==> src/rtl/phase_diff.sv <==
// phase_diff: wrapped phase difference between consecutive angle samples
// (instantaneous frequency) plus a sliding-window average of that difference.
module phase_diff #(
  parameter int unsigned ANGLEBITSIZE = 19,
  parameter int unsigned FRACBITS     = 10,
  parameter int unsigned PI_Q         = 3217,
  parameter int unsigned AVGLOG2      = 3
) (
  input  logic                    clock,
  input  logic                    reset,
  input  logic                    clear,
  input  logic                    angle_valid,
  input  logic [ANGLEBITSIZE-1:0] angle,
  output logic                    freq_valid,
  output logic [ANGLEBITSIZE-1:0] freq,
  output logic                    avg_valid,
  output logic [ANGLEBITSIZE-1:0] avg_freq
);

  localparam int unsigned W  = ANGLEBITSIZE;
  localparam int unsigned DW = ANGLEBITSIZE + 1;
  localparam int unsigned SW = ANGLEBITSIZE + AVGLOG2;
  localparam int unsigned N  = 1 << AVGLOG2;
  localparam int unsigned CW = AVGLOG2 + 1;

  localparam logic signed [DW-1:0] PI_D     = DW'(PI_Q);
  localparam logic signed [DW-1:0] NEG_PI_D = -PI_D;
  localparam logic signed [DW-1:0] TWO_PI_D = DW'(2 * PI_Q);

  // pi needs a sign bit and two integer bits on top of the fraction
  if (FRACBITS + 3 > ANGLEBITSIZE) begin : g_fmt_check
    $error("phase_diff: FRACBITS too large for ANGLEBITSIZE");
  end

  typedef enum logic {
    EMPTY = 1'b0,
    RUN   = 1'b1
  } state_t;

  state_t state_q, state_d;
  logic   take_prev;
  logic   emit_freq;

  logic signed [W-1:0]  angle_s;
  logic signed [W-1:0]  prev_q;
  logic signed [DW-1:0] diff_raw;
  logic [W-1:0]         freq_d;

  logic signed [W-1:0]  freq_s;
  logic signed [W-1:0]  hist_q [N];
  logic [AVGLOG2-1:0]   ptr_q;
  logic [CW-1:0]        fill_q;
  logic [CW-1:0]        fill_nx;
  logic signed [SW-1:0] sum_q;
  logic signed [SW-1:0] sum_d;

  assign angle_s = angle;
  assign freq_s  = freq;

  // State register
  always_ff @(posedge clock or negedge reset) begin
    if (!reset) state_q <= EMPTY;
    else        state_q <= state_d;
  end

  // Next state: first sample only primes prev, later samples emit a delta; clear wins
  always_comb begin
    state_d   = state_q;
    take_prev = 1'b0;
    emit_freq = 1'b0;
    if (clear) begin
      state_d = EMPTY;
    end else if (angle_valid) begin
      take_prev = 1'b1;
      emit_freq = (state_q == RUN);
      state_d   = RUN;
    end
  end

  // Raw difference one bit wider, folded back into [-pi, pi]
  always_comb begin
    diff_raw = DW'(angle_s) - DW'(prev_q);
    if (diff_raw > PI_D)          freq_d = W'(diff_raw - TWO_PI_D);
    else if (diff_raw < NEG_PI_D) freq_d = W'(diff_raw + TWO_PI_D);
    else                          freq_d = W'(diff_raw);
  end

  // Frequency stage: previous angle and registered delta
  always_ff @(posedge clock or negedge reset) begin
    if (!reset) begin
      prev_q     <= '0;
      freq       <= '0;
      freq_valid <= 1'b0;
    end else begin
      freq_valid <= emit_freq;
      if (take_prev) prev_q <= angle_s;
      if (emit_freq) freq   <= freq_d;
    end
  end

  // Running sum replaces the oldest window entry with the newest delta
  always_comb begin
    sum_d   = sum_q + SW'(freq_s) - SW'(hist_q[ptr_q]);
    fill_nx = (fill_q == CW'(N)) ? fill_q : fill_q + CW'(1);
  end

  // Averaging stage: consumes each freq strobe one cycle later
  always_ff @(posedge clock or negedge reset) begin
    if (!reset) begin
      for (int unsigned i = 0; i < N; i++) hist_q[i] <= '0;
      ptr_q     <= '0;
      fill_q    <= '0;
      sum_q     <= '0;
      avg_valid <= 1'b0;
      avg_freq  <= '0;
    end else if (clear) begin
      for (int unsigned i = 0; i < N; i++) hist_q[i] <= '0;
      ptr_q     <= '0;
      fill_q    <= '0;
      sum_q     <= '0;
      avg_valid <= 1'b0;
    end else begin
      avg_valid <= 1'b0;
      if (freq_valid) begin
        hist_q[ptr_q] <= freq_s;
        ptr_q         <= ptr_q + AVGLOG2'(1);
        fill_q        <= fill_nx;
        sum_q         <= sum_d;
        if (fill_nx == CW'(N)) begin
          avg_valid <= 1'b1;
          avg_freq  <= W'(sum_d >>> AVGLOG2);
        end
      end
    end
  end

endmodule

==> config.mk <==
export PLATFORM = asap7
export DESIGN_NAME = phase_diff
export DESIGN_NICKNAME = d
export VERILOG_FILES = /design/src/rtl/phase_diff.sv
export SDC_FILE = /design/constraint.sdc
export NUM_CORES = 1
export LEC_CHECK = 0
export BUFFER_PORTS_ARGS = -buffer_cell BUFx4_ASAP7_75t_R
export CAP_MARGIN = 30
export CELL_PAD_IN_SITES_DETAIL_PLACEMENT = 1
export CELL_PAD_IN_SITES_GLOBAL_PLACEMENT = 1
export CORE_MARGIN = 0.75
export CORE_UTILIZATION = 51
export CORNER = BC
export DETAILED_ROUTE_END_ITERATION = 10
export GPL_ROUTABILITY_DRIVEN = 0
export PLACE_DENSITY = 0.9
export RECOVER_POWER = 25
export SLEW_MARGIN = 20
export SYNTH_ARGS = -nofsm -noshare
export SYNTH_HDL_FRONTEND = slang
export SYNTH_SLANG_ARGS = --single-unit
==> constraint.sdc <==
# times in ps, capacitances in fF
create_clock -name clock -period 640 [get_ports clock]
set_clock_uncertainty 10 [all_clocks]
set_input_delay 128 -clock clock [delete_from_list [all_inputs] [get_ports clock]]
set_output_delay 128 -clock clock [all_outputs]
set_load 1 [all_outputs]
# Yosys cells after proc, flatten, opt, wreduce, memory -nomap -nowiden
# Index checks and enable logic that the tools add are counted.
# op_classes
n_eq_ne,2
add_sub_neg,7
n_lt_le_gt_ge,4
n_bitwise,2
n_reduce_logical,4
muxes,26
# op_table
operator,count
152-bit 2-to-1 mux,2
152-bit bitwise mux,1
19-bit 2-to-1 mux,5
19-bit binary-select mux with 3-bit select,1
19-bit demux with 3-bit select,1
22-bit 2-to-1 mux,2
22-bit by 19-bit adder with 22-bit output,1
22-bit by 19-bit subtractor with 22-bit output,1
20-bit by 13-bit greater-than comparator with 1-bit output (second input constant),1
20-bit by 13-bit < comparator with 1-bit output (second input constant),1
19-bit by 19-bit subtractor with 20-bit output,1
19-bit by 14-bit adder with 19-bit output (second input constant),1
19-bit by 14-bit subtractor with 19-bit output (second input constant),1
4-bit 2-to-1 mux,3
1-bit 2-to-1 mux,9
4-bit equality test (second input constant),2
3-bit 2-to-1 mux,2
4-bit by 1-bit adder with 4-bit output (second input constant),1
4-bit greater-or-equal comparator (second input constant),1
4-bit by 1-bit < comparator with 1-bit output (second input constant),1
3-bit inverter with 4-bit output,1
2-bit nonzero test,2
3-bit by 1-bit adder with 3-bit output (second input constant),1
3-bit AND reduction,1
other kinds (2),2
# word_totals
elab_cells,62
output_inout_bits,40
inputBits,23
regBits,241

# Longest topological paths before layout
# Gate-level depths: netlist (run 1).
# logic_depth
ltp_word,8
depth_mapped,22
mapped_depth_nobuf,20

# Worst setup path before layout (run 1)
# Ideal clock, no wire load.
# synth_path
kind,register -> register
from,reg ptr_q[1]
to,reg sum_q[21]
period_less_slack_ps,536.3
t_arrival_ps,511.5
slack_ps,103.7
setup_time_ps,14.8
path_stages_with_launch,23
t_required_ps,615.2
n_path_buf,4
cell_sequence,DFFASRHQNx1 BUFx2 BUFx2 BUFx2 BUFx2 OA211x2 OAI21x1 OAI21x1 FAx1 INVx1 FAx1 FAx1 INVx1 MAJx2 MAJx2 MAJx2 MAJx2 AO21x1 AO21x1 AOI211x1 OA31x2 XNOR2x2 OA211x2
# synth_via
elab_chain_cells,7
# synth_rtl
item,line,rtl
start: declaration,51,logic [AVGLOG2-1:0] ptr_q;
start signal: assignment,126,ptr_q <= ptr_q + AVGLOG2'(1);
3-bit inverter with 4-bit output (implied by the code),103,sum_d = sum_q + SW'(freq_s) - SW'(hist_q[ptr_q]);
19-bit binary-select mux with 3-bit select,103,
19-bit 2-to-1 mux (implied by the code) (2 in a row),103,
22-bit by 19-bit subtractor with 22-bit output,103,
22-bit 2-to-1 mux,124,if (freq_valid) begin
22-bit 2-to-1 mux,116,end else if (clear) begin
end signal: assignment,128,sum_q <= sum_d;
end: declaration,54,logic signed [SW-1:0] sum_q;
# Every way passes these cells. The select of a mux whose other input is x is not followed.
# A chain may end at the register's enable or synchronous reset.

# Final worst setup path (run 1)
# Ends and elaborated chain as after synthesis.

==> flow_summary_export.csv, run 1 <==
group,metric,value,unit
outcome,outcome,"finished, violations left",
outcome,failing_checks,"slew limit",
critical_path,critPathSlowestCell,"DFFASRHQNx1",
drt,drt-pass1-iter-count,4,
timing,worst_slew_pin_slew,327,ps
cells_and_area,n_antenna_cell,0,
timing,totalNegativeSetupSlack,0,ps
logic_synthesis,synth_compound_gate_area_share,25.7,%
cts,cts.reportedPaths.clkPinSlew,12,ps
power_and_ir_drop,switching_share,40.5,%
critical_path,timing.critical_path.slowest_cell_delay,76,ps
cts,tritoncts_clock_tree,"built",
logic_synthesis,synth_sequential_area_ratio,40.1,%
floorplanning,design.die.area,513,sq um
timing,maxSlewHeadroom,-2.23,%
power_and_ir_drop,p_clk_share,22.5,%
critical_path,timing.critical_path.to_type,"register",
timing,setup-violations-final,0,
logic_synthesis,yosys_register_bits,241,
cells_and_area,utilization,56.7,%
logic_synthesis,ys.flop_type,"DFFASRHQNx1",
worst_hold_path,hold_depth,2,
power_and_ir_drop,worst_ir_drop_vdd,4.75,mV
cts,setup_fix_bufs_post_cts,0,
drt,wl_m3,2860,microns
placement,detailed_placement_hpwl,3820,microns
drt,routed_wl,5460,microns
logic_synthesis,postSynthCellCount,1593,
worst_hold_path,holdPathEnd,"avg_freq[4]$_DFFE_PN0P_",
logic_synthesis,synth_area_per_cell,0.143,sq um
floorplanning,coreArea,445,sq um
logic_synthesis,post_synth_num_cell_types,44,
timing,rsz0062_at_grt,"false",
cells_and_area,synthToLayoutAreaGrowth,10.6,%
cts,cts-buffers-inserted,29,
timing,timing.final.max_slew_violations,51,
drt,dr.first_iter.drc_count,603,
timing,max_clock_freq,1720,MHz
grt,grt_pass1_vias,15053,
worst_hold_path,holdCritStartpoint,"avg_freq[4]$_DFFE_PN0P_",
cells_and_area,num-nets-final,1894,
critical_path,cpMostUsedCell,"MAJx2",
drt,wirelength_m2,1900,microns
logic_synthesis,synth_top_area_cell,"DFFASRHQNx1",
critical_path,critical_path.cell_chain,"NAND2x1, BUFx3, OA21x2, OA211x2, AO21x1, AND2x2, OAI21x1, FAx1, FAx1, INVx1, MAJx2, MAJx2, MAJx2, MAJx2, AO21x1, AO21x1, AOI211x1, OA31x2, XNOR2x2, OA211x2",
power_and_ir_drop,switching_power,870,uW
grt,gr_usage_total,12.7,%
flow_run,timing.max_cap.violations,0,
logic_synthesis,synth_largest_type_area_fraction,40.1,%
cts,cts_root_buf,"BUFx4",
cts,cts_resized,0,
power_and_ir_drop,internal_power,1280,uW
cts,hold_buffers,0,
cells_and_area,layout-drive-gt1-share,36.1,%
cells_and_area,instances_no_fill,2020,
drt,detail_route.wl_per_cell,2.70,microns
cts,worstSkewPairLatency,80,ps
placement,buffer_ports.inserted,62,
critical_path,ff_to_ff_setup_slack,59,ps
floorplanning,row_count,78,
critical_path,r2r-start,"ptr_q[1]$_DFFE_PN0P_",
timing,final.min_clock_period,581,ps
power_and_ir_drop,fin_total_pwr,2150,uW
floorplanning,initial_utilization,51.3,%
logic_synthesis,share_of_async_settable_or_async_resettable_flops_after_synthesis,100,%
logic_synthesis,synth_warnings,1,
logic_synthesis,post_synth_xor_area_fraction,6.48,%
grt,grt_pass1_wl,8360,microns
critical_path,critPathMaxFanout,15,
logic_synthesis,combinational_family_with_the_most_area_after_synthesis,"compound AO/OA/AOI/OAI gates",
power_and_ir_drop,power.sequential.fraction,23.5,%
drt,route.detailed.drc,0,
drt,route.top_layer_used,"M5",
logic_synthesis,synth_simple_gate_area_share,17.8,%
floorplanning,dieWidth,22.6,microns
power_and_ir_drop,comb_power_share,54.0,%
logic_synthesis,ys_top_cells_by_area,"DFFASRHQNx1 40%, OA211x2 12%, NAND2x1 8.7%, AO21x1 3.6%, BUFx2 3.4%",
worst_hold_path,holdCritPathClass,"register to register",
cts,clock_sinks,241,
critical_path,critPathRequiredTime,692,ps
drt,routed_via_density,8.09,
power_and_ir_drop,power.density_cell_area,8520,nW/um^2
cts,clock_tree.buffer_depth,3,
critical_path,crit_path_start_kind,"register",
grt,gr-total-overflow,0,
drt,m4WireLength,592,microns
floorplanning,boundaryPins,63,
grt,maximum_number_of_pins_on_one_net_before_global_route_repair,161,
critical_path,worst-endpoint-arrival,632,ps
placement,dp_cells,1968,
power_and_ir_drop,p_leak,0.141,uW
logic_synthesis,synth_adder_area_share,3.36,%
logic_synthesis,netlist_area,228,sq um
timing,report.final.hold_viol_count,0,
drt,via_count,16348,
cts,cts_htree_levels,1,
critical_path,rr_endpoint,"sum_q[21]$_DFFE_PN0P_",
floorplanning,die_h,22.6,microns
timing,layout_worst_path_cycle_share,90.7,%
critical_path,ff2ff_path_depth,20,
drt,detail-route-antenna-nets,0,
critical_path,setup.worst_path.class,"register to register",
[cells by family (layout without fill, tap and decap cells)]
kind of cell,after synthesis,after routing
compound gates,503,503
xor+xnor,91,91
fa+ha+maj,45,45
buf+inv,263,294
flops,241,241
other cells,1,241
simple gates,449,449
[worst max-delay path: cells and delay by family (launching register included)]
kind / cells / cell delay (ps)
AND/OR/NAND/NOR: 2 / 64
buffers and inverters: 2 / 49
AO/OA/AOI/OAI: 9 / 195
adder cells (fa/ha/maj): 6 / 144
flip-flops: 1 / 76
XOR/XNOR: 1 / 21
[worst max path at each step]
| stage | slack [ps] | endpoint | startpoint |
|---|---|---|---|
| after floorplan | 104 | sum_q[21]$_DFFE_PN0P_ | ptr_q[1]$_DFFE_PN0P_ |
| after global placement | 68 | freq[18]$_DFFE_PN0P_ | angle[0] |
| after detailed placement | 56 | freq[18]$_DFFE_PN0P_ | angle[0] |
| after CTS | 67 | sum_q[21]$_DFFE_PN0P_ | ptr_q[1]$_DFFE_PN0P_ |
| after global routing | 46 | sum_q[21]$_DFFE_PN0P_ | ptr_q[1]$_DFFE_PN0P_ |
| final | 59 | sum_q[21]$_DFFE_PN0P_ | ptr_q[1]$_DFFE_PN0P_ |
[synthesized netlist by cell type, types with 2 or more instances]
| cell | number |
|---|---|
| DFFASRHQNx1 | 241 |
| OA211x2 | 236 |
| NAND2x1 | 226 |
| INVx1 | 150 |
| BUFx2 | 107 |
| AO21x1 | 95 |
| AND2x2 | 72 |
| NOR2x1 | 52 |
| XOR2x2 | 48 |
| OA21x2 | 47 |
| OAI21x1 | 32 |
| XNOR2x2 | 30 |
| OR2x2 | 29 |
| FAx1 | 24 |
| AND3x1 | 23 |
| AOI21x1 | 21 |
| MAJx2 | 21 |
| OA222x2 | 19 |
| OR3x1 | 18 |
| XNOR2x1 | 11 |
| AND4x1 | 9 |
| AO211x2 | 9 |
| AO32x1 | 8 |
| AO22x1 | 7 |
| NAND3x1 | 7 |
| OA22x2 | 7 |
| OR4x1 | 7 |
| AOI211x1 | 6 |
| AO221x1 | 5 |
| BUFx6f | 4 |
| AO21x2 | 3 |
| AOI22x1 | 3 |
| AND2x4 | 2 |
| AOI221x1 | 2 |
| BUFx3 | 2 |
| XOR2x1 | 2 |
[metal layers]
| metal | vias up | GRT usage, % |
|---|---|---|
| M7 | - | 0 |
| M6 | 0 | 0 |
| M5 | 0 | 2.08 |
| M4 | 97 | 2.44 |
| M3 | 1119 | 27.5 |
| M2 | 9433 | 30.0 |
| M1 | 5699 | - |
[cell usage in the layout (no fill, tap or decap), types with 7 or more instances in the layout]
master / n
FAx1: 24
OR4x1: 7
AO22x1: 7
XOR2x2: 48
NAND3x1: 7
OA22x2: 7
AO211x2: 9
MAJx2: 21
INVx1: 150
TIEHIx1: 241
NOR2x1: 52
AO32x1: 8
OR2x2: 29
AND3x1: 23
OAI21x1: 32
OA222x2: 19
XNOR2x1: 11
AOI21x1: 21
XNOR2x2: 30
OA21x2: 47
OA211x2: 236
BUFx8: 30
NAND2x1: 226
AND4x1: 9
BUFx3: 19
AND2x2: 72
AO21x1: 95
DFFASRHQNx1: 241
OR3x1: 18
BUFx2: 14
BUFx4: 64
[per-stage QoR]
step | worst slack (ps) | area [sq um] | hold slack, ps
floorplan | 104 | 239 | 36.9
global placement | 68.1 | 243 | 38.1
detailed placement | 55.7 | 245 | 38.2
CTS | 66.6 | 252 | 38.9
global route | 46.2 | 252 | 33.9
finish | 59.5 | 252 | 38.6
[power by group through the flow]
stage	Sequential (uW)	Clock [uW]	Combinational [uW]
finish	505	483	1160
global route	507	506	1200
CTS	505	485	1160
detailed placement	513	0	1150
global placement	512	0	1130
floorplan	457	0	1020
[registers in the layout (all words and copies together) (netlist names)]
| name | count |
|---|---|
| avg_freq | 19 |
| avg_valid | 1 |
| fill_q | 4 |
| freq | 19 |
| freq_valid | 1 |
| hist_q | 152 |
| prev_q | 19 |
| ptr_q | 3 |
| state_q | 1 |
| sum_q | 22 |
[final cells by class]
type | instances | area, sq um
Tie cell | 241 | 10.5
Clock inverter | 2 | 0.146
Clock buffer | 46 | 6.98
Inverter | 150 | 6.56
Multi-Input combinational cell | 1088 | 122
Tap cell | 156 | 4.55
Sequential cell | 241 | 91.4
Fill cell | 3002 | 193
Timing Repair Buffer | 96 | 10.5
Note: power is estimated with default switching activity, not from simulation.
==> inputs of run 2 (changes only) <==
--- a/config.mk
+++ b/config.mk
@@ -13,9 +13,11 @@
 export CORE_UTILIZATION = 51
 export CORNER = BC
 export DETAILED_ROUTE_END_ITERATION = 10
-export GPL_ROUTABILITY_DRIVEN = 0
+export GPL_ROUTABILITY_DRIVEN = 1
+export MAX_ROUTING_LAYER = M5
 export PLACE_DENSITY = 0.9
 export RECOVER_POWER = 25
+export SKIP_CTS_REPAIR_TIMING = 1
 export SLEW_MARGIN = 20
 export SYNTH_ARGS = -nofsm -noshare
 export SYNTH_HDL_FRONTEND = slang
==> run 2 against run 1 <==
  * The flow finishes with violations (capacitance limit, slew limit)
  * Critical path depth unchanged
  * Clock power increased by 7.7%
  * Maximum frequency decreased by 1.3%
  * Die area unchanged
  * Highest routed layer unchanged
  * Sequential power about the same
  * Via count increased by 0.51%
  * Global-route usage increased by 4.1 points
  * Worst hold slack got worse by 0.11 ps
==> flow_summary_export.csv, run 2 (same netlist as run 1, synthesis figures left out) <==
group,metric,value,unit
outcome,outcome,"finished, violations left",
outcome,failing_checks,"capacitance limit, slew limit",
drt,drt-pass1-iter-count,4,
placement,detailed_placement_hpwl,3830,microns
critical_path,critPathRequiredTime,691,ps
power_and_ir_drop,power.density_cell_area,8630,nW/um^2
cells_and_area,top_regs,"hist_q x152, sum_q x22",
critical_path,critPathMaxFanout,15,
cells_and_area,largest_reg_flops,152,
critical_path,critical-path-top-delay-family,"compound AO/OA/AOI/OAI gates",
placement,routability_congestion_estimate_from_global_placement,0.659,
timing,final.min_clock_period,588,ps
flow_run,timing.max_cap.violations,1,
cts,cts.reportedPaths.clkPinSlew,13,ps
cells_and_area,final_cell_area,252,sq um
power_and_ir_drop,p_clk_share,23.9,%
cts,clock_tree.buffer_depth,3,
critical_path,crit_path_start_kind,"register",
floorplanning,die_h,22.6,microns
timing,timing.final.max_slew_violations,189,
cells_and_area,num-nets-final,1891,
drt,detail-route-antenna-nets,0,
placement,post_dp_cell_area,244,sq um
critical_path,path_buf_inv,2,
cts,clock_sinks,241,
timing,max_clock_freq,1700,MHz
cells_and_area,mostFrequentLayoutCells,"241 x DFFASRHQNx1, 241 x TIEHIx1, 236 x OA211x2, 226 x NAND2x1, 150 x INVx1",
cts,tritoncts_clock_tree,"built",
critical_path,timing.critical_path.slowest_cell_delay,78,ps
timing,layout_worst_path_cycle_share,91.9,%
drt,via_count,16432,
drt,routed_wl,5490,microns
critical_path,cpMostUsedCell,"MAJx2",
floorplanning,dieWidth,22.6,microns
power_and_ir_drop,comb_power_share,52.9,%
grt,gr-total-overflow,0,
critical_path,timing.critical_path.to_type,"register",
power_and_ir_drop,worst_ir_drop_vdd,4.90,mV
timing,report.final.hold_viol_count,0,
cells_and_area,max_flop_register,"hist_q",
drt,wirelength_m2,1870,microns
floorplanning,row_count,78,
timing,maxSlewHeadroom,-35.2,%
timing,rsz0062_at_grt,"false",
grt,grt_pass1_wl,8440,microns
critical_path,critical_path.cell_chain,"NAND2x1, BUFx3, OA21x2, OA211x2, AO21x1, AND2x2, OAI21x1, FAx1, FAx1, INVx1, MAJx2, MAJx2, MAJx2, MAJx2, AO21x1, AO21x1, AOI211x1, OA31x2, XNOR2x2, OA211x2",
drt,routed_via_density,8.13,
power_and_ir_drop,internal_power,1310,uW
drt,m4WireLength,637,microns
power_and_ir_drop,switching_share,40.0,%
drt,detail_route.wl_per_cell,2.71,microns
cts,cts_root_buf,"BUFx4",
cells_and_area,n_antenna_cell,0,
drt,dr.first_iter.drc_count,525,
floorplanning,initial_utilization,51.3,%
floorplanning,coreArea,445,sq um
timing,setup-violations-final,0,
placement,buffer_ports.inserted,62,
cts,cts_htree_levels,1,
worst_hold_path,holdCritPathClass,"register to register",
grt,maximum_number_of_pins_on_one_net_before_global_route_repair,160,
drt,route.detailed.drc,0,
timing,totalNegativeSetupSlack,0,ps
cells_and_area,synthToLayoutAreaGrowth,10.7,%
floorplanning,boundaryPins,63,
timing,worst_slew_pin_slew,433,ps
grt,grt_pass1_vias,15208,
critical_path,worst-endpoint-arrival,639,ps
power_and_ir_drop,switching_power,872,uW
critical_path,critPathSlowestCell,"DFFASRHQNx1",
grt,gr_usage_total,16.8,%
cts,cts-buffers-inserted,29,
cells_and_area,layout-drive-gt1-share,36.1,%
critical_path,setup.worst_path.class,"register to register",
timing,min_hold_slack,38.4,ps
power_and_ir_drop,p_leak,0.141,uW
drt,wl_m3,2840,microns
floorplanning,design.die.area,513,sq um
cts,worstSkewPairLatency,81,ps
power_and_ir_drop,power.sequential.fraction,23.2,%
-- run 2: cell count changes in the layout (fill, tap and decap cells not counted), sizes merged --
cell	previous run	this run
INV	152	154
BUF	142	141
-- run 2: final timing paths --
check	startpoint	to	slack, ps	cells after the start
min in group asynchronous	reset	hist_q[73]$_DFFE_PN0P_	97	1
setup reg to reg	ptr_q[1]$_DFFE_PN0P_	sum_q[21]$_DFFE_PN0P_	52	20
setup / recovery	ptr_q[1]$_DFFE_PN0P_	sum_q[21]$_DFFE_PN0P_	52	20
hold / removal	avg_freq[4]$_DFFE_PN0P_	avg_freq[4]$_DFFE_PN0P_	38	2
hold reg to reg	avg_freq[4]$_DFFE_PN0P_	avg_freq[4]$_DFFE_PN0P_	38	2
max in group asynchronous	reset	avg_freq[4]$_DFFE_PN0P_	253	2
-- run 2: area by class of cell --
class	count	area [sq um]
tap	156	4.55
inverter	150	6.56
clock buffer	48	7.58
sequential	241	91.4
fill	3023	192
multi-input combinational	1088	122
timing repair buffer	93	9.91
tie	241	10.5
clock inverter	4	0.335
-- run 2: through the flow --
step	util (%)	setup slack (ps)	instances	total power [uW]
after floorplan	-	104	1833	1480
after global placement	54.7	67.9	1962	1640
after detailed placement	55.0	57.6	1968	1660
after CTS	56.7	57.9	2020	2180
after global routing	56.8	38.4	2021	2250
final	56.8	52.1	2021	2180
-- run 2: power groups by stage --
stage	Clock (uW)	Sequential (uW)	Combinational, uW
6_report	520	506	1150
3_5_place_dp	0	513	1150
2_1_floorplan	0	457	1020
5_1_grt	542	508	1200
4_1_cts	522	505	1150
3_3_place_gp	0	512	1130
-- run 2: tightest hold or removal path, delay by kind of cell (launching register included) --
kind / cells / cell delay (ps)
flip-flops: 1 / 38
AO/OA/AOI/OAI: 1 / 15
buffers and inverters: 1 / 7
-- run 2: per-layer routing --
metal	part of all wire, %	vias up	GRT usage [%]
M1	-	5697	-
M2	34	9435	30.3
M3	52	1184	27.5
M4	12	116	2.64
M5	2.5	0	2.34
M6	0	0	-
M7	0	-	-
==> inputs of run 3 (changes only) <==
--- a/config.mk
+++ b/config.mk
@@ -12,6 +12,7 @@
 export CORE_MARGIN = 0.75
 export CORE_UTILIZATION = 51
 export CORNER = BC
+export CTS_BUF_LIST = BUFx4_ASAP7_75t_R BUFx8_ASAP7_75t_R BUFx16f_ASAP7_75t_R
 export DETAILED_ROUTE_END_ITERATION = 10
 export GPL_ROUTABILITY_DRIVEN = 1
 export MAX_ROUTING_LAYER = M5
==> constraint.sdc (replaced) <==
# times in ps, capacitances in fF
create_clock -name clock -period 640 [get_ports clock]
set_clock_uncertainty 10 [all_clocks]
set_input_delay 64 -clock clock [delete_from_list [all_inputs] [get_ports clock]]
set_output_delay 64 -clock clock [all_outputs]
set_load 1 [all_outputs]
==> run 3 against run 2 <==
  * The run still ends with capacitance limit, slew limit unresolved
  * Wire length rose by 0.20%
  * Die area unchanged
  * Clock power is 1% lower
  * Register-to-register slack got worse by 12 ps
  * Sequential share of layout area shrank 0.25 points
  * Combinational power about the same
  * Worst setup slack got worse by 12 ps
  * Critical path depth down 3
  * Critical path type unchanged
  * Critical endpoint is now sum_q[20]$_DFFE_PN0P_
  * Highest routed layer unchanged
==> flow_summary_export.csv, run 3 (same netlist as run 1, synthesis figures left out) <==
group,metric,value,unit
cells_and_area,synthToLayoutAreaGrowth,11.4,%
critical_path,critPathRequiredTime,692,ps
cts,clock_tree.buffer_depth,3,
grt,maximum_number_of_pins_on_one_net_before_global_route_repair,175,
cells_and_area,num-nets-final,1911,
flow_run,timing.max_cap.violations,1,
drt,wl_m3,2970,microns
drt,detail_route.wl_per_cell,2.69,microns
placement,routability_congestion_estimate_from_global_placement,0.621,
drt,via_count,16249,
timing,layout_worst_path_cycle_share,93.7,%
critical_path,worst-endpoint-arrival,652,ps
cells_and_area,layout-drive-gt1-share,36.9,%
critical_path,setup.worst_path.class,"register to register",
outcome,failing_checks,"capacitance limit, slew limit",
cts,cts_htree_levels,1,
critical_path,timing.critical_path.to_type,"register",
drt,drt-pass1-iter-count,4,
drt,routed_wl,5500,microns
drt,detail-route-antenna-nets,0,
worst_hold_path,holdCritPathClass,"input pin to register",
timing,max_clock_freq,1670,MHz
timing,timing.final.max_slew_violations,112,
grt,gr_usage_total,16.6,%
floorplanning,dieWidth,22.6,microns
cts,worstSkewPairLatency,78,ps
floorplanning,design.die.area,513,sq um
power_and_ir_drop,power.density_cell_area,8560,nW/um^2
cts,clock_sinks,241,
drt,routed_via_density,7.95,
floorplanning,die_h,22.6,microns
cells_and_area,mostFrequentLayoutCells,"241 x DFFASRHQNx1, 241 x TIEHIx1, 236 x OA211x2, 226 x NAND2x1, 149 x INVx1",
floorplanning,boundaryPins,63,
floorplanning,initial_utilization,51.3,%
cells_and_area,layout.filler_cells,3058,
drt,route.detailed.drc,0,
cells_and_area,utilization,57.2,%
cells_and_area,n_antenna_cell,0,
drt,m4WireLength,588,microns
timing,report.final.hold_viol_count,0,
drt,wirelength_m2,1860,microns
grt,grt_pass1_vias,14886,
power_and_ir_drop,p_leak,0.142,uW
floorplanning,row_count,78,
cells_and_area,max_flop_register,"hist_q",
cts,cts-buffers-inserted,30,
placement,detailed_placement_hpwl,3800,microns
placement,buffer_ports.inserted,62,
grt,grt_pass1_wl,8370,microns
grt,gr-total-overflow,0,
timing,totalNegativeSetupSlack,0,ps
power_and_ir_drop,worst_ir_drop_vdd,4.94,mV
timing,final.min_clock_period,600,ps
floorplanning,coreArea,445,sq um
critical_path,crit_path_start_kind,"register",
cells_and_area,top_regs,"hist_q x152, sum_q x22",
cts,tritoncts_clock_tree,"built",
timing,rsz0062_at_grt,"false",
timing,maxSlewHeadroom,-35.5,%
critical_path,critPathMaxFanout,17,
timing,setup-violations-final,0,
cells_and_area,largest_reg_flops,152,
outcome,outcome,"finished, violations left",
cts,cts.reportedPaths.clkPinSlew,13,ps
cts,cts_root_buf,"BUFx4",
timing,worst_slew_pin_slew,434,ps
drt,dr.first_iter.drc_count,538,
run 3: cell count changes in the layout (fill, tap and decap cells not counted), moves of 2 or more:
cell    previous run  this run
BUFx2             11        23
BUFx4             63        75
INVx2              0         7
BUFx3             19        15
INVx3              3         0
BUFx12             3         1
BUFx6f             4         6
run 3: area by class of cell:
cell class	instances	area, sq um	area share [%]
Inverter	150	6.58	2.59
Clock inverter	6	0.350	0.138
Timing Repair Buffer	112	11.7	4.59
Tap cell	156	4.55	1.79
Sequential cell	241	91.4	35.9
Multi-Input combinational cell	1088	122	47.8
Clock buffer	49	7.55	2.97
Tie cell	241	10.5	4.15
run 3: path summary, 6_finish.rpt:
check                                          from  slack, ps  cells after the start                        to
setup / recovery               ptr_q[1]$_DFFE_PN0P_         40                     17     sum_q[20]$_DFFE_PN0P_
hold / removal                                clear          9                      3     fill_q[0]$_DFFE_PN0P_
hold reg to reg            avg_freq[12]$_DFFE_PN0P_         39                      2  avg_freq[12]$_DFFE_PN0P_
min in group asynchronous                     reset         51                      1   hist_q[123]$_DFFE_PN0P_
setup reg to reg               ptr_q[1]$_DFFE_PN0P_         40                     17     sum_q[20]$_DFFE_PN0P_
max in group asynchronous                     reset        328                      2    hist_q[83]$_DFFE_PN0P_
run 3: routing by layer:
layer / vias up / part of all wire, % / global-route usage [%]
M2: 9327 / 34 / 29.2
M5: 0 / 1.4 / 1.48
M1: 5737 / - / -
M7: - / 0 / -
M6: 0 / 0 / -
M4: 87 / 11 / 2.63
M3: 1098 / 54 / 28.5
run 3: power breakdown:
group | leakage, uW | internal [uW] | total, uW | switching, uW
Clock | 0.00659 | 301 | 514 | 213
Combinational | 0.110 | 600 | 1150 | 553
Sequential | 0.0251 | 404 | 507 | 103
run 3: through the flow:
| step | setup WS, ps | power [uW] | cell area, sq um | cells | hold WS (ps) |
|---|---|---|---|---|---|
| 3_3_place_gp | 56.9 | 1640 | 243 | 1956 | 38.0 |
| 3_5_place_dp | 48.9 | 1660 | 244 | 1964 | 38.5 |
| 4_1_cts | 46.0 | 2170 | 252 | 2019 | -6.99 |
| 6_report | 40.1 | 2170 | 254 | 2043 | 8.68 |
| 5_1_grt | 23.7 | 2240 | 254 | 2043 | 1.96 |
| 2_1_floorplan | 104 | 1480 | 239 | 1833 | 36.9 |
run 3: critical path, cell delays in order (launching register included):
cell	delay [ps]
DFFASRHQNx1	85
NAND2x1	49
BUFx3	38
OA21x2	22
OA211x2	28
AOI21x1	14
FAx1	77
XOR2x2	39
OA211x2	28
OA211x2	31
OA211x2	23
OR4x1	33
AO21x1	19
AO21x1	21
AOI21x1	11
XNOR2x2	27
OA21x2	18
NOR2x1	7
